**config.mk**
```make
export PLATFORM = ihp-sg13g2
export DESIGN_NAME = reset_sequencer
export DESIGN_NICKNAME = d
export VERILOG_FILES = /design/src/rtl/reset_seq_pkg.sv /design/src/rtl/rst_sync_debounce.sv /design/src/rtl/reset_sequencer.sv
export SDC_FILE = /design/constraint.sdc
export NUM_CORES = 1
export LEC_CHECK = 0
export BUFFER_PORTS_ARGS = -buffer_cell sg13g2_buf_4
export CAP_MARGIN = 0
export CORE_UTILIZATION = 49
export CTS_BUF_LIST = sg13g2_buf_4 sg13g2_buf_8
export DETAILED_ROUTE_END_ITERATION = 16
export PLACE_DENSITY = 0.8
export SYNTH_ARGS = -nofsm -noshare
export SYNTH_HDL_FRONTEND = slang
export SYNTH_HIERARCHICAL = 1
export SYNTH_SLANG_ARGS = --single-unit
```
**constraint.sdc**
```tcl
create_clock -name clk_core -period 1.6 [get_ports clk_core]
set_clock_uncertainty 0.05 [all_clocks]
set_input_delay 0.16 -clock clk_core [delete_from_list [all_inputs] [get_ports clk_core]]
set_output_delay 0.16 -clock clk_core [all_outputs]
set_load 0.05 [all_outputs]
```
**src/rtl/reset_seq_pkg.sv**
```systemverilog
// Shared definitions for the reset sequencer: cause-bit layout, sequencer states
// and a helper for sizing counters that must never collapse to zero width.
package reset_seq_pkg;

    localparam int CAUSE_POR = 0;
    localparam int CAUSE_PLL = 1;
    localparam int CAUSE_EXT = 2;
    localparam int CAUSE_SW  = 3;

    localparam logic [3:0] POR_CAUSE = 4'(1 << CAUSE_POR);

    typedef enum logic [1:0] {
        HOLD  = 2'd0,
        STAGE = 2'd1,
        RUN   = 2'd2
    } seq_state_t;

    // A delay of 1 still needs a 1-bit counter that sits at its terminal value.
    function automatic int cnt_width(input int n);
        return (n > 1) ? $clog2(n) : 1;
    endfunction

endpackage

```
**src/rtl/rst_sync_debounce.sv**
```systemverilog
// Two-flop synchronizer followed by a saturating debounce counter; active asserts
// after DEBOUNCE consecutive active samples and drops on the first inactive one.
module rst_sync_debounce #(
    parameter int DEBOUNCE    = 16,
    parameter bit ACTIVE_HIGH = 1'b1
) (
    input  logic clk_core,
    input  logic reset_n,
    input  logic async_in,
    output logic active
);

    localparam int CW = $clog2(DEBOUNCE + 1);
    localparam logic [CW-1:0] CNT_MAX = CW'(DEBOUNCE);

    logic [1:0]    sync_reg;
    logic [CW-1:0] cnt_reg;
    logic          active_reg;
    logic          sample_active;

    assign sample_active = ACTIVE_HIGH ? sync_reg[1] : ~sync_reg[1];
    assign active        = active_reg;

    always_ff @(posedge clk_core or negedge reset_n) begin
        if (!reset_n) begin
            sync_reg   <= '0;
            cnt_reg    <= '0;
            active_reg <= 1'b0;
        end else begin
            sync_reg <= {sync_reg[0], async_in};
            if (!sample_active) begin
                cnt_reg    <= '0;
                active_reg <= 1'b0;
            end else if (cnt_reg != CNT_MAX) begin
                // Once saturated the counter and active flag simply hold.
                cnt_reg    <= cnt_reg + CW'(1);
                active_reg <= (cnt_reg == CNT_MAX - CW'(1));
            end
        end
    end

endmodule

```
**src/rtl/reset_sequencer.sv**
```systemverilog
// Qualifies PLL lock and the board reset button, then releases NCH reset domains
// one after another; keeps a sticky record of why the last reset happened.
module reset_sequencer
    import reset_seq_pkg::*;
#(
    parameter int LOCK_WINDOW     = 4,
    parameter int NCH             = 3,
    parameter int STAGE_DELAY     = 256,
    parameter int DEBOUNCE        = 16,
    parameter bit EXT_ACTIVE_HIGH = 1'b1
) (
    input  logic           clk_core,
    input  logic           reset_n,
    input  logic           pll_locked,
    input  logic           ext_reset,
    input  logic           sw_reset_req,
    input  logic           cause_clr,
    output logic [NCH-1:0] rst_out_n,
    output logic           lock_stable,
    output logic           seq_done,
    output logic [3:0]     cause
);

    localparam int CNT_W = cnt_width(STAGE_DELAY);
    localparam int IDX_W = $clog2(NCH) + 1;
    localparam logic [CNT_W-1:0] CNT_LAST = CNT_W'(STAGE_DELAY - 1);
    localparam logic [IDX_W-1:0] IDX_LAST = IDX_W'(NCH - 1);

    genvar gi;

    logic pll_act;
    logic ext_act;

    // With DEBOUNCE=1 the active flag is the synchronized lock delayed one edge,
    // so it doubles as the first tap of the lock window.
    rst_sync_debounce #(
        .DEBOUNCE    (1),
        .ACTIVE_HIGH (1'b1)
    ) u_pll_sync (
        .clk_core (clk_core),
        .reset_n  (reset_n),
        .async_in (pll_locked),
        .active   (pll_act)
    );

    rst_sync_debounce #(
        .DEBOUNCE    (DEBOUNCE),
        .ACTIVE_HIGH (EXT_ACTIVE_HIGH)
    ) u_ext_debounce (
        .clk_core (clk_core),
        .reset_n  (reset_n),
        .async_in (ext_reset),
        .active   (ext_act)
    );

    logic [LOCK_WINDOW-1:0] window;
    logic                   lock_stable_reg;

    assign window[0] = pll_act;
    for (gi = 1; gi < LOCK_WINDOW; gi++) begin : g_tap
        logic tap_reg;
        always_ff @(posedge clk_core or negedge reset_n) begin
            if (!reset_n) tap_reg <= 1'b0;
            else          tap_reg <= window[gi-1];
        end
        assign window[gi] = tap_reg;
    end

    always_ff @(posedge clk_core or negedge reset_n) begin
        if (!reset_n) lock_stable_reg <= 1'b0;
        else          lock_stable_reg <= &window;
    end

    seq_state_t       state_reg, state_next;
    logic [CNT_W-1:0] cnt_reg, cnt_next;
    logic [IDX_W-1:0] idx_reg, idx_next;
    logic [NCH-1:0]   rst_reg, rst_next;
    logic             done_reg, done_next;
    logic [3:0]       cause_reg, cause_next;
    logic [3:0]       cause_set;
    logic             hold_cond;
    logic             stage_last;
    logic [NCH-1:0]   release_hit;

    assign hold_cond  = !lock_stable_reg || ext_act || (sw_reset_req && state_reg == RUN);
    assign stage_last = (state_reg == STAGE) && (cnt_reg == CNT_LAST);

    for (gi = 0; gi < NCH; gi++) begin : g_release
        assign release_hit[gi] = stage_last && (idx_reg == IDX_W'(gi));
    end

    always_ff @(posedge clk_core or negedge reset_n) begin
        if (!reset_n) begin
            state_reg <= HOLD;
            cnt_reg   <= '0;
            idx_reg   <= '0;
            rst_reg   <= '0;
            done_reg  <= 1'b0;
            cause_reg <= POR_CAUSE;
        end else begin
            state_reg <= state_next;
            cnt_reg   <= cnt_next;
            idx_reg   <= idx_next;
            rst_reg   <= rst_next;
            done_reg  <= done_next;
            cause_reg <= cause_next;
        end
    end

    always_comb begin
        state_next = state_reg;
        cnt_next   = cnt_reg;
        idx_next   = idx_reg;
        rst_next   = rst_reg;
        done_next  = done_reg;
        cause_next = cause_clr ? 4'b0000 : cause_reg;

        cause_set            = '0;
        cause_set[CAUSE_PLL] = !lock_stable_reg;
        cause_set[CAUSE_EXT] = ext_act;
        cause_set[CAUSE_SW]  = sw_reset_req;

        if (hold_cond) begin
            state_next = HOLD;
            cnt_next   = '0;
            idx_next   = '0;
            rst_next   = '0;
            done_next  = 1'b0;
            // A simultaneous clear only wipes the old bits, never the new ones.
            if (state_reg != HOLD) cause_next = cause_next | cause_set;
        end else begin
            case (state_reg)
                HOLD: begin
                    state_next = STAGE;
                    cnt_next   = '0;
                    idx_next   = '0;
                end
                STAGE: begin
                    if (stage_last) begin
                        cnt_next = '0;
                        idx_next = idx_reg + IDX_W'(1);
                        rst_next = rst_reg | release_hit;
                        if (idx_reg == IDX_LAST) begin
                            state_next = RUN;
                            done_next  = 1'b1;
                        end
                    end else begin
                        cnt_next = cnt_reg + CNT_W'(1);
                    end
                end
                RUN: begin
                    rst_next  = '1;
                    done_next = 1'b1;
                end
                default: state_next = HOLD;
            endcase
        end
    end

    assign rst_out_n   = rst_reg;
    assign lock_stable = lock_stable_reg;
    assign seq_done    = done_reg;
    assign cause       = cause_reg;

endmodule
```
# --- Yosys cells after proc, flatten, opt, wreduce, memory -nomap -nowiden ---
# Cells that the tools add are included.
totals:
  register_bits: 37
op_classes:
  reduce_logical: 18
  eq_ne: 12
  n_mux: 28
  addsub: 4
  bitwise: 3
ops:
  columns: ["operator", "count"]
  rows:
  - ["8-bit 2-to-1 mux", 2]
  - ["8-bit case mux with 2 select lines", 1]
  - ["3-bit 2-to-1 mux", 4]
  - ["4-bit 2-to-1 mux", 3]
  - ["3-bit case mux with 2 select lines", 2]
  - ["5-bit 2-to-1 mux", 2]
  - ["1-bit 2-to-1 mux", 9]
  - ["8-bit by 1-bit adder with 8-bit output (second input constant)", 1]
  - ["8-bit equality test (second input constant)", 1]
  - ["2-bit 2-to-1 mux", 3]
  - ["2-bit inequality test (second input constant)", 3]
  - ["2-bit case mux with 3 select lines", 1]
  - ["3-bit AND reduction", 2]
  - ["3-bit nonzero test", 2]
  - ["5-bit by 1-bit adder with 5-bit output (second input constant)", 1]
  - ["5-bit by 4-bit equality test with 1-bit output (second input constant)", 1]
  - ["1-bit logical AND", 5]
  - ["5-bit inequality test (second input constant)", 1]
  - ["4-bit bitwise OR", 1]
  - ["2-bit AND reduction", 2]
  - ["4-bit AND reduction", 1]
  - ["3-bit by 1-bit adder with 3-bit output (second input constant)", 1]
  - ["3-bit by 1-bit equality test with 1-bit output (second input constant)", 1]
  - ["3-bit by 2-bit equality test with 1-bit output (second input constant)", 1]
  - ["other kinds (13)", 14]

# --- Depth between registers and ports, before layout ---
# Gate-level depths: netlist (run 1).
depth:
  word_depth: 7
  mapped_depth: 6

# --- Modules after synthesis ---
# Netlist (run 1), hierarchy kept.
by_module_without_submodules:
  columns: ["mod", "area_per_inst_um2", "instances", "cells_per_inst", "seq_area_each_um2"]
  rows:
  - ["reset_sequencer", 2193.6, 1, 126, 1224.7]
  - ["rst_sync_debounce (u_ext_debounce)", 577.0, 1, 27, 391.9]
  - ["rst_sync_debounce (u_pll_sync)", 214.1, 1, 6, 196.0]

# --- Worst setup path before layout (run 1) ---
# OpenSTA, ideal clock, no wires.
synth_timing:
  path_kind: "register -> register"
  from: "register lock_stable_reg, in the netlist lock_stable"
  to: "register, netlist name cnt_reg[2]"
  path_stages_with_launch: 6
  t_required_ns: 1.422
  path_slack_ns: 0.469
  setup_time_ns: 0.128
  arrival_time_ns: 0.953
  path_cell_list: "dfrbpq_1 nand2b_1 nor2_1 buf_2 nand4_1 o21ai_1"
synth_lines:
  columns: ["element", "line", "text"]
  rows:
  - ["start, declared", "reset_sequencer.sv:57", "logic lock_stable_reg;"]
  - ["start signal, assigned", "reset_sequencer.sv:71", "else lock_stable_reg <= &window;"]

==> reports/qor.csv, run 1 <==
stage;metric;value;unit
pwr;P_leak;175.6;nW
timing;Max Clk Rate;753.5;MHz
clock_network;clock root buffer;buf_4;
setup_path;worst r2r src;cnt_reg[1]$_DFFE_PN0P_;
yosys;Seq/Total Area, Yosys;60.73;%
setup_path;Worst Path Required;1640;ps
pwr;Comb power frac;2.3;%
route;initial DRC count;91;
pwr;Switching Power;232.8;µW
flow_run;Max-Cap Viols;0;
timing;min cycle time layout;1327;ps
clock_network;postcts setup bufs;0;
route;DRC violations left;0;
timing;setup TNS;0;ps
global_route;first-pass GRT wire length;7207;µm
place;Inst Count DP;178;
route;WL Metal2;2365;µm
worst_hold_path;hold_sp;cause_clr;
worst_hold_path;hold path depth;2;
final_layout;final cell count without fillers;192;
route;DRT Wirelength;4281;µm
yosys;Synth top area share;60.73;%
setup_path;Worst Path Arrival;1370;ps
setup_path;FF-to-FF path depth;4;
floorplanning;Tapcells;0;
timing;final period utilization;82.95;%
final_layout;share of layout cells above drive strength 1;14.06;%
floorplanning;Die ar.;0.01278;mm²
clock_network;CTS max path bufs;2;
timing;unrepaired setup endpoints after global routing;no;
final_layout;ANT cells;0;
pwr;Clk pwr share;24.1;%
place;GPL Wtd Cong;0.4534;
timing;final hold viol count;0;
setup_path;Worst Setup Path Type;flop to flop;
route;WL per Instance;22.30;µm
yosys;most frequent cell after synthesis;dfrbpq_1;
clock_network;Reg clk slew, reported paths;40;ps
place;dpl hpwl;3142;µm
route;DR vias/cell;6.609;
yosys;top cells by count, synth;37 x dfrbpq_1, 14 x o21ai_1, 13 x a21oi_1, 13 x inv_1, 10 x nor2_1;
floorplanning;DIE HEIGHT;113.0;µm
global_route;grt total ovfl;0;
floorplanning;CORE AREA;0.005879;mm²
timing;Setup-failing EPs final;0;
yosys;Synth Register Bits;37;
yosys;Synth Net Count;165;
floorplanning;Die X;113.0;µm
floorplanning;# rows;20;
setup_path;Max Fanout on Critical Path;7;
route;WL Metal3;1790;µm
clock_network;Hold-fix buffers, CTS;2;
setup_path;crit end category;flop;
setup_path;Critical R2R Capture;state_reg[1]$_DFFE_PN0P_;
final_layout;Final nets;197;
place;dpl cell area;0.003184;mm²
yosys;Avg Inst Size Synth;18.77;µm²
clock_network;Num CTS Buffers;9;
timing;Max Slew Vio Count;0;
route;first drt pass iteration count;4;
route;Routed Antenna Nets;0;
yosys;top_reg_cell synth;dfrbpq_1;
route;vias;1269;
yosys;cell area after synthesis;0.002985;mm²
timing;Worst slew margin;83.74;%
clock_network;H-tree lvl count;3;
yosys;Syn Inst Count;159;
global_route;largest net degree at the start of global routing;9;
final_layout;Fillers;306;
timing;max-fanout violation count;0;
timing;Worst-Margin Slew;407.8;ps
place;# port buffers;14;
clock_network;clk sinks;37;
setup_path;CP Launch Type;flop;
global_route;number of global-route vias before repair;1223;
final_layout;Multi-input gate area;0.001018;mm²
pwr;pwr dens;512.4;mW/mm²
route;WL Metal4;112;µm
pwr;Switching Fraction;13.51;%
pwr;Internal;1.491;mW
global_route;Total Routing Usage GR;5.042;%
pwr;maximum vdd drop;2688;µV
yosys;Yosys warnings;5;
yosys;Synth area leader;dfrbpq_1;
floorplanning;initial cell density of the core;50.77;%
clock_network;# resized after CTS;0;
setup_path;Reg2Reg Setup Slack;270;ps
pwr;Flop pwr share;73.7;%
yosys;largest cells by area after synthesis;dfrbpq_1 61%, o21ai_1 4.3%, a21oi_1 4.0%;
final_layout;cell area after layout;0.003364;mm²
outcome;status;complete, no violations;
worst_hold_path;Hold Path Sink;cause[2]$_DFF_PN0_;
worst_hold_path;Min-Delay Path Class;primary input to flop;
final_layout;FF+latch area;0.001813;mm²
clock_network;Skew-Pair Late Insertion Delay;210;ps
final_layout;max FFs per register;8;
global_route;initial antenna violation count;0;
yosys;Netlist cell types;28;
floorplanning;io pins;15;
final_layout;Layout area overhead;12.71;%
clock_network;CTS tree;done;
==> placed cells by master, fill, tap and decap left out, types with 2 or more instances in the layout <==
cell	n
nor4_1	5
nand4_1	8
nor3_1	4
buf_4	23
buf_1	11
nand2_1	8
o21ai_1	14
dfrbpq_1	37
xnor2_1	2
nand2b_1	7
inv_1	16
xor2_1	2
dlygate4sd3_1	2
and3_1	2
nand3_1	7
a21oi_1	13
a21o_1	5
nor2b_1	3
or2_1	2
nand3b_1	2
nor3_2	2
nor2_1	10
and4_1	3
==> layer usage <==
layer,vias to the layer above,global-route usage (%),part of all wire (%)
Metal1,648,-,-
Metal2,589,14.19,55
Metal3,30,6.878,42
Metal4,2,0,2.6
Metal5,-,0,0.28
==> final cells by class <==
cell class | count | share of cell area [%]
clock buffers | 9 | 3.883
clock inverters | 3 | 0.4854
inverters | 13 | 2.104
multi-input cells | 103 | 30.26
flip-flops and latches | 37 | 53.88
repair buffers | 27 | 9.385
==> per-stage QoR <==
stage	total power [mW]	setup WS (ps)	utilization (%)	hold slack [ps]
floorplan	1.295	469.0	-	133.6
global placement	1.318	431.8	54.17	134.8
detailed placement	1.320	325.8	54.17	134.2
CTS	1.737	320.0	57.22	61.49
global route	1.776	193.6	57.22	61.06
finish	1.724	272.8	57.22	68.20
==> power by group through the flow <==
| stage | registers, mW | logic [mW] | clock network, mW |
|---|---|---|---|
| 4_1_cts | 1.27 | 0.0399 | 0.428 |
| 6_report | 1.27 | 0.0392 | 0.415 |
| 3_3_place_gp | 1.28 | 0.0353 | 0 |
| 5_1_grt | 1.27 | 0.0429 | 0.464 |
| 3_5_place_dp | 1.28 | 0.0366 | 0 |
| 2_1_floorplan | 1.28 | 0.0107 | 0 |
==> how the worst max path moves through the flow <==
stage / depth (start not counted) / from / slack, ps / to
after global routing: 4 / cnt_reg[1]$_DFFE_PN0P_ / 190 / rst_out_n[2]$_DFFE_PN0P_
after floorplan: 5 / lock_stable$_DFF_PN0_ / 470 / cnt_reg[2]$_DFFE_PN0P_
final: 4 / cnt_reg[1]$_DFFE_PN0P_ / 270 / state_reg[1]$_DFFE_PN0P_
after detailed placement: 4 / cnt_reg[1]$_DFFE_PN0P_ / 330 / state_reg[1]$_DFFE_PN0P_
after CTS: 4 / cnt_reg[1]$_DFFE_PN0P_ / 320 / state_reg[1]$_DFFE_PN0P_
after global placement: 4 / cnt_reg[1]$_DFFE_PN0P_ / 430 / state_reg[1]$_DFFE_PN0P_
==> logic make-up (layout without fill, tap and decap cells) <==
logic type	count (synthesis)	in the layout	synth area share, %
AOI/OAI and AO/OA	33	33	10.70
xor gates and xnor gates	4	4	1.945
buffers and inverters	19	52	5.167
DFF	37	37	60.73
and+or+nand+nor	66	66	21.46
==> worst max-delay path, cell delays in order (launching register included) <==
cell and delay [ps]:
dfrbpq_1 240, nand4_1 370, nor2_2 220, nand4_1 210
a21oi_1 100
Note: power is estimated with default switching activity, not from simulation.
==> run 2: changes to the inputs <==
- ABC_AREA: default -> 1
- PLACE_DENSITY: 0.8 -> 0.83
- clock period: 1.6 -> 1.1 ns (I/O delays scaled with it)
==> reports/qor.csv, run 2 <==
stage;metric;value;unit;change
timing;Setup-failing EPs final;0;;unchanged
route;DRT Wirelength;4019;µm;-6.1%
pwr;pwr dens;721.2;mW/mm²;+41%
setup_path;crit end category;flop;;
yosys;Synth area leader;dfrbpq_1;;
place;# port buffers;14;;unchanged
timing;Max Clk Rate;986.5;MHz;+31%
final_layout;commonest non-fill, non-tap cells in the layout;34 x dfrbpq_1, 32 x nand2_1, 23 x buf_4;;
pwr;maximum vdd drop;4399;µV;+64%
global_route;grt total ovfl;0;;unchanged
yosys;Synth Register Bits;37;;unchanged
clock_network;Reg clk slew, reported paths;40;ps;about the same
floorplanning;io pins;15;;unchanged
yosys;Seq/Total Area, Yosys;60.47;%;-0.26 points
floorplanning;CORE AREA;0.005879;mm²;unchanged
setup_path;Worst Path Required;1160;ps;-480 ps
yosys;most frequent cell after synthesis;dfrbpq_1;;
final_layout;Layout area overhead;16.34;%;
final_layout;commonest non-fill, non-tap cell in the layout;dfrbpq_1;;
final_layout;share of layout cells above drive strength 1;26.15;%;+12 points
timing;max-fanout violation count;0;;unchanged
route;first drt pass iteration count;4;;unchanged
yosys;Avg Inst Size Synth;17.03;µm²;-9.3%
yosys;Synth Net Count;182;;+10%
final_layout;final cell count without fillers;218;;+14%
setup_path;CP Launch Type;flop;;
timing;Setup WS post-layout;86.35;ps;-186.4 ps
worst_hold_path;Min-Delay Path Class;primary input to async pin;;
setup_path;Worst Path Arrival;1070;ps;-300 ps
global_route;Metal2 Resource Use GR;12.11;%;-2.1 points
clock_network;clock root buffer;buf_4;;
clock_network;clk sinks;37;;unchanged
global_route;number of global-route vias before repair;1235;;+0.98%
yosys;Netlist cell types;19;;-32%
clock_network;CTS tree;done;;
route;vias;1217;;-4.1%
timing;setup TNS;0;ps;unchanged
place;Setup WS pre-CTS;50.85;ps;-275.0 ps
setup_path;Max Fanout on Critical Path;6;;-1
route;DR vias/cell;5.583;;-16%
place;dpl cell area;0.003259;mm²;+2.3%
timing;Max Slew Vio Count;0;;unchanged
timing;Fin Hold WS;37.58;ps;-30.61 ps
floorplanning;Tapcells;0;;unchanged
route;initial DRC count;81;;-11%
timing;min cycle time layout;1014;ps;-313.6 ps
timing;Worst-Margin Slew;225.9;ps;-181.8 ps
final_layout;cell area after layout;0.003487;mm²;+3.7%
timing;Worst slew margin;90.99;%;+7.3 points
place;Inst Count DP;198;;+11%
setup_path;Worst Setup Path Type;flop to flop;;
clock_network;Num CTS Buffers;9;;unchanged
place;dpl hpwl;3031;µm;-3.5%
clock_network;H-tree lvl count;3;;unchanged
global_route;first-pass GRT wire length;6674;µm;-7.4%
floorplanning;Die X;113.2;µm;+0.15%
final_layout;max FFs per register;8;;unchanged
final_layout;ANT cells;0;;unchanged
pwr;PnR Total Power;2.515;mW;+46%
route;WL per Instance;18.44;µm;-17%
route;Routed Antenna Nets;0;;unchanged
clock_network;Skew-Pair Late Insertion Delay;220;ps;about the same
yosys;top cells by count, synth;37 x dfrbpq_1, 32 x nand2_1, 21 x nor2_1;;
global_route;Total Routing Usage GR;4.858;%;-0.18 points
floorplanning;# rows;20;;unchanged
yosys;Yosys warnings;5;;unchanged
yosys;Syn Inst Count;176;;+11%
floorplanning;initial cell density of the core;50.99;%;+0.22 points
final_layout;Layout Utilization;59.32;%;+2.1 points
yosys;top_reg_cell synth;dfrbpq_1;;
final_layout;Final nets;223;;+13%
global_route;initial antenna violation count;0;;unchanged
timing;final period utilization;92.15;%;+9.2 points
global_route;GRT busiest layer;Metal2;;
global_route;largest net degree at the start of global routing;9;;unchanged
floorplanning;DIE HEIGHT;113.2;µm;+0.15%
place;GPL Wtd Cong;0.4694;;+3.5%
outcome;status;complete, no violations;;
global_route;Metal3 GRT Util;7.825;%;+0.95 points
pwr;P_leak;168.1;nW;-4.3%
global_route;GRT Metal4 Usage;0;%;unchanged
clock_network;CTS max path bufs;2;;unchanged
yosys;largest cells by area after synthesis;dfrbpq_1 60%, nand2_1 7.7%, nor2_1 5.1%;;
timing;final hold viol count;0;;unchanged
yosys;cell area after synthesis;0.002997;mm²;+0.43%
flow_run;Max-Cap Viols;0;;unchanged
route;DRC violations left;0;;unchanged
yosys;Synth top area share;60.47;%;-0.26 points
timing;unrepaired setup endpoints after global routing;no;;
floorplanning;Die ar.;0.01282;mm²;+0.29%
## run 2: worst paths after layout
path | start | end | cells past startpoint | slack, ps
setup / recovery | lock_stable$_DFF_PN0_ | state_reg[0]$_DFFE_PN0P_ | 8 | 90
hold / removal | reset_n | u_pll_sync/sync_reg[0]$_DFF_PN0_ | 1 | 40
setup reg to reg | lock_stable$_DFF_PN0_ | state_reg[0]$_DFFE_PN0P_ | 8 | 90
hold reg to reg | u_pll_sync/sync_reg[0]$_DFF_PN0_ | u_pll_sync/sync_reg[1]$_DFF_PN0_ | 0 | 150
max in group asynchronous | reset_n | cnt_reg[2]$_DFFE_PN0P_ | 2 | 670
min in group clk_core | sw_reset_req | cause[3]$_DFF_PN0_ | 3 | 40
## run 2: where the power goes
group | switching (mW) | internal, mW | total (mW)
registers | 0.0111 | 1.84 | 1.85
logic | 0.0375 | 0.0265 | 0.0640
clock network | 0.296 | 0.307 | 0.603
## run 2: worst max-delay path, cell delays in order, from the launching register on
cell	delay, ps
dfrbpq_1	210
nand2_2	80
inv_2	60
nand2_2	90
nor2_2	170
a21oi_1	100
nand2_1	50
nand2_1	60
nand2_1	40
## run 2: layer usage
layer	wire (µm)	part of all wire (%)	vias up
Metal1	-	-	681
Metal2	2129	53	530
Metal3	1859	46	6
Metal4	30	0.75	0
Metal5	0	0	-
## run 2: what timing repair did
item / CTS / global route
setup buffers: 0 / 6
setup endpoints to repair: 0 / 9
gates resized for setup: 0 / 3
hold buffers: 2 / 0
hold endpoints to repair: 2 / 0
## run 2: cells by family after synthesis
kind of cell | after synthesis | share of synthesized area [%]
DFF | 37 | 60.47
AOI/OAI and AO/OA | 21 | 6.719
and+or+nand+nor | 97 | 28.45
buffers and inverters | 21 | 4.358
## run 2: area by class of cell
| type | count | area [µm²] |
|---|---|---|
| multi-input combinational | 118 | 1054 |
| sequential | 37 | 1818 |
| timing repair buffer | 30 | 337.5 |
| clock inverter | 3 | 16.33 |
| clock buffer | 9 | 130.6 |
| fill | 314 | 2391 |
| inverter | 21 | 130.6 |
==> run 3: changes to the inputs <==
- ABC_AREA: 1 -> default
==> reports/qor.csv, run 3 (synthesis gave the netlist of run 1 again) <==
stage;metric;value;unit;change
outcome;status;complete, no violations;;
setup_path;path length in cells of the critical path;5;;-3
final_layout;commonest non-fill, non-tap cell in the layout;dfrbpq_1;;
setup_path;worst r2r src;u_ext_debounce/active$_DFFE_PN0P_;;
pwr;pwr dens;727.4;mW/mm²;+0.85%
floorplanning;Die ar.;0.01278;mm²;-0.29%
place;GPL Wtd Cong;0.4570;;-2.6%
flow_run;Max-Cap Viols;0;;unchanged
pwr;P_leak;169.4;nW;+0.78%
route;Routed Antenna Nets;0;;unchanged
setup_path;Worst Path Required;1150;ps;about the same
setup_path;Reg2Reg Setup Slack;40;ps;-50 ps
route;WL Metal3;1942;µm;+4.5%
global_route;Total Routing Usage GR;5.543;%;+0.68 points
clock_network;H-tree lvl count;3;;unchanged
timing;final hold viol count;0;;unchanged
final_layout;share of layout cells above drive strength 1;17.96;%;-8.2 points
clock_network;Reg clk slew, reported paths;40;ps;about the same
pwr;PnR Total Power;2.542;mW;+1.1%
clock_network;CTS tree;done;;
timing;min cycle time layout;1061;ps;+47.66 ps
setup_path;CP Launch Type;flop;;
place;dpl hpwl;3373;µm;+11%
setup_path;critical path endpoint;idx_reg[1]$_DFFE_PN0P_;;
place;# port buffers;14;;unchanged
floorplanning;# rows;20;;unchanged
timing;setup TNS;0;ps;unchanged
timing;Worst slew margin;91.91;%;+0.92 points
pwr;maximum vdd drop;3060;µV;-30%
timing;final period utilization;96.48;%;+4.3 points
global_route;largest net degree at the start of global routing;9;;unchanged
route;WL per Instance;23.02;µm;+25%
setup_path;CP Cell Sequence;nand2b_2, nor2_1, buf_1, nand4_1, nand3_1;;
worst_hold_path;Min-Delay Path Class;primary input to async pin;;
global_route;initial antenna violation count;0;;unchanged
timing;Setup-failing EPs final;0;;unchanged
final_layout;Layout area overhead;17.08;%;
clock_network;Num CTS Buffers;9;;unchanged
global_route;number of global-route vias before repair;1261;;+2.1%
setup_path;Worst Path Arrival;1110;ps;+40 ps
timing;Max Slew Vio Count;0;;unchanged
route;vias;1297;;+6.6%
clock_network;clk sinks;37;;unchanged
final_layout;ANT cells;0;;unchanged
final_layout;final cell count without fillers;206;;-5.5%
timing;Max Clk Rate;942.2;MHz;-4.5%
setup_path;Worst Setup Path Type;flop to flop;;
route;initial DRC count;59;;-27%
setup_path;CP startpoint;u_ext_debounce/active$_DFFE_PN0P_;;
route;DRC violations left;0;;unchanged
setup_path;Max Fanout on Critical Path;6;;unchanged
setup_path;crit end category;flop;;
setup_path;crit path buf inv count;1;;unchanged
route;WL Metal2;2676;µm;+26%
route;WL Metal4;123;µm;+310%
final_layout;Final nets;207;;-7.2%
global_route;grt total ovfl;0;;unchanged
final_layout;max FFs per register;8;;unchanged
timing;max-fanout violation count;0;;unchanged
final_layout;commonest non-fill, non-tap cells in the layout;35 x dfrbpq_1, 24 x buf_4, 20 x inv_1;;
clock_network;CTS max path bufs;2;;unchanged
setup_path;Critical R2R Capture;idx_reg[1]$_DFFE_PN0P_;;
clock_network;Skew-Pair Late Insertion Delay;220;ps;about the same
setup_path;FF-to-FF path depth;5;;-3
floorplanning;DIE HEIGHT;113.0;µm;-0.15%
floorplanning;CORE AREA;0.005879;mm²;unchanged
setup_path;delay-heaviest family, CP;simple AND/OR/NAND/NOR gates;;
floorplanning;io pins;15;;unchanged
floorplanning;Die X;113.0;µm;-0.15%
global_route;first-pass GRT wire length;7624;µm;+14%
place;Inst Count DP;181;;-8.6%
route;first drt pass iteration count;4;;unchanged
route;DRT Wirelength;4742;µm;+18%
floorplanning;initial cell density of the core;50.77;%;-0.22 points
floorplanning;Tapcells;0;;unchanged
clock_network;clock root buffer;buf_4;;
setup_path;Crit-path slowest cell;dfrbpq_1;;
setup_path;slowest stage delay, CP;200;ps;about the same
route;DR vias/cell;6.296;;+13%
timing;Worst-Margin Slew;203.0;ps;-22.96 ps
## run 3: per-stage QoR
stage | utilization, % | cell area, µm² | hold WS, ps | setup WS (ps)
2_1_floorplan | - | 2987 | 92.23 | 69.65
3_3_place_gp | 54.63 | 3211 | 134.3 | 71.21
3_5_place_dp | 54.63 | 3211 | 134.2 | 10.09
4_1_cts | 58.06 | 3413 | 5.783 | 21.12
5_1_grt | 59.44 | 3495 | 29.14 | -69.17
6_report | 59.44 | 3495 | 43.34 | 38.70
## run 3: worst min-delay path by stage
stage | start | end | slack, ps
final | reset_n | g_tap[3].tap_reg$_DFF_PN0_ | 40
after global routing | reset_n | cnt_reg[7]$_DFFE_PN0P_ | 30
after CTS | cause_clr | cause[2]$_DFF_PN0_ | 6
after detailed placement | u_ext_debounce/sync_reg[0]$_DFF_PN0_ | u_ext_debounce/sync_reg[1]$_DFF_PN0_ | 130
after global placement | u_ext_debounce/sync_reg[0]$_DFF_PN0_ | u_ext_debounce/sync_reg[1]$_DFF_PN0_ | 130
after floorplan | ext_reset | u_ext_debounce/sync_reg[0]$_DFF_PN0_ | 90
## run 3: power by group
part           total [mW]  switching, mW  internal, mW
combinational      0.0632         0.0342        0.0290
sequential           1.85         0.0127          1.83
clock               0.631          0.312         0.319
total                2.54          0.359          2.18
## run 3: routing by layer
layer,up-vias,track usage (%),part of all wire [%]
Metal4,0,0,2.6
Metal5,-,0,0
Metal2,599,14.91,56
Metal3,24,8.086,41
Metal1,674,-,-
## run 3: cell type report
class	instances	area, µm²
Clock inverter	7	38.10
Multi-Input combinational cell	103	1027
Fill cell	295	2384
Timing Repair Buffer	37	411.9
Inverter	13	70.76
Clock buffer	9	130.6
Sequential cell	37	1816
## run 3: repair_timing
action / in CTS / in global routing
resized for setup: 1 / 6
setup endpoints to repair: 1 / 14
setup buffers: 0 / 6
hold endpoints to repair: 2 / 1
hold buffers: 2 / 1
pin swaps: 0 / 4
## run 3: worst reg2reg max path, stage by stage, from the launching register on
cell and delay [ps]:
dfrbpq_1 200, nand2b_2 150, nor2_1 110, buf_1 170, nand4_1 190, nand3_1 80
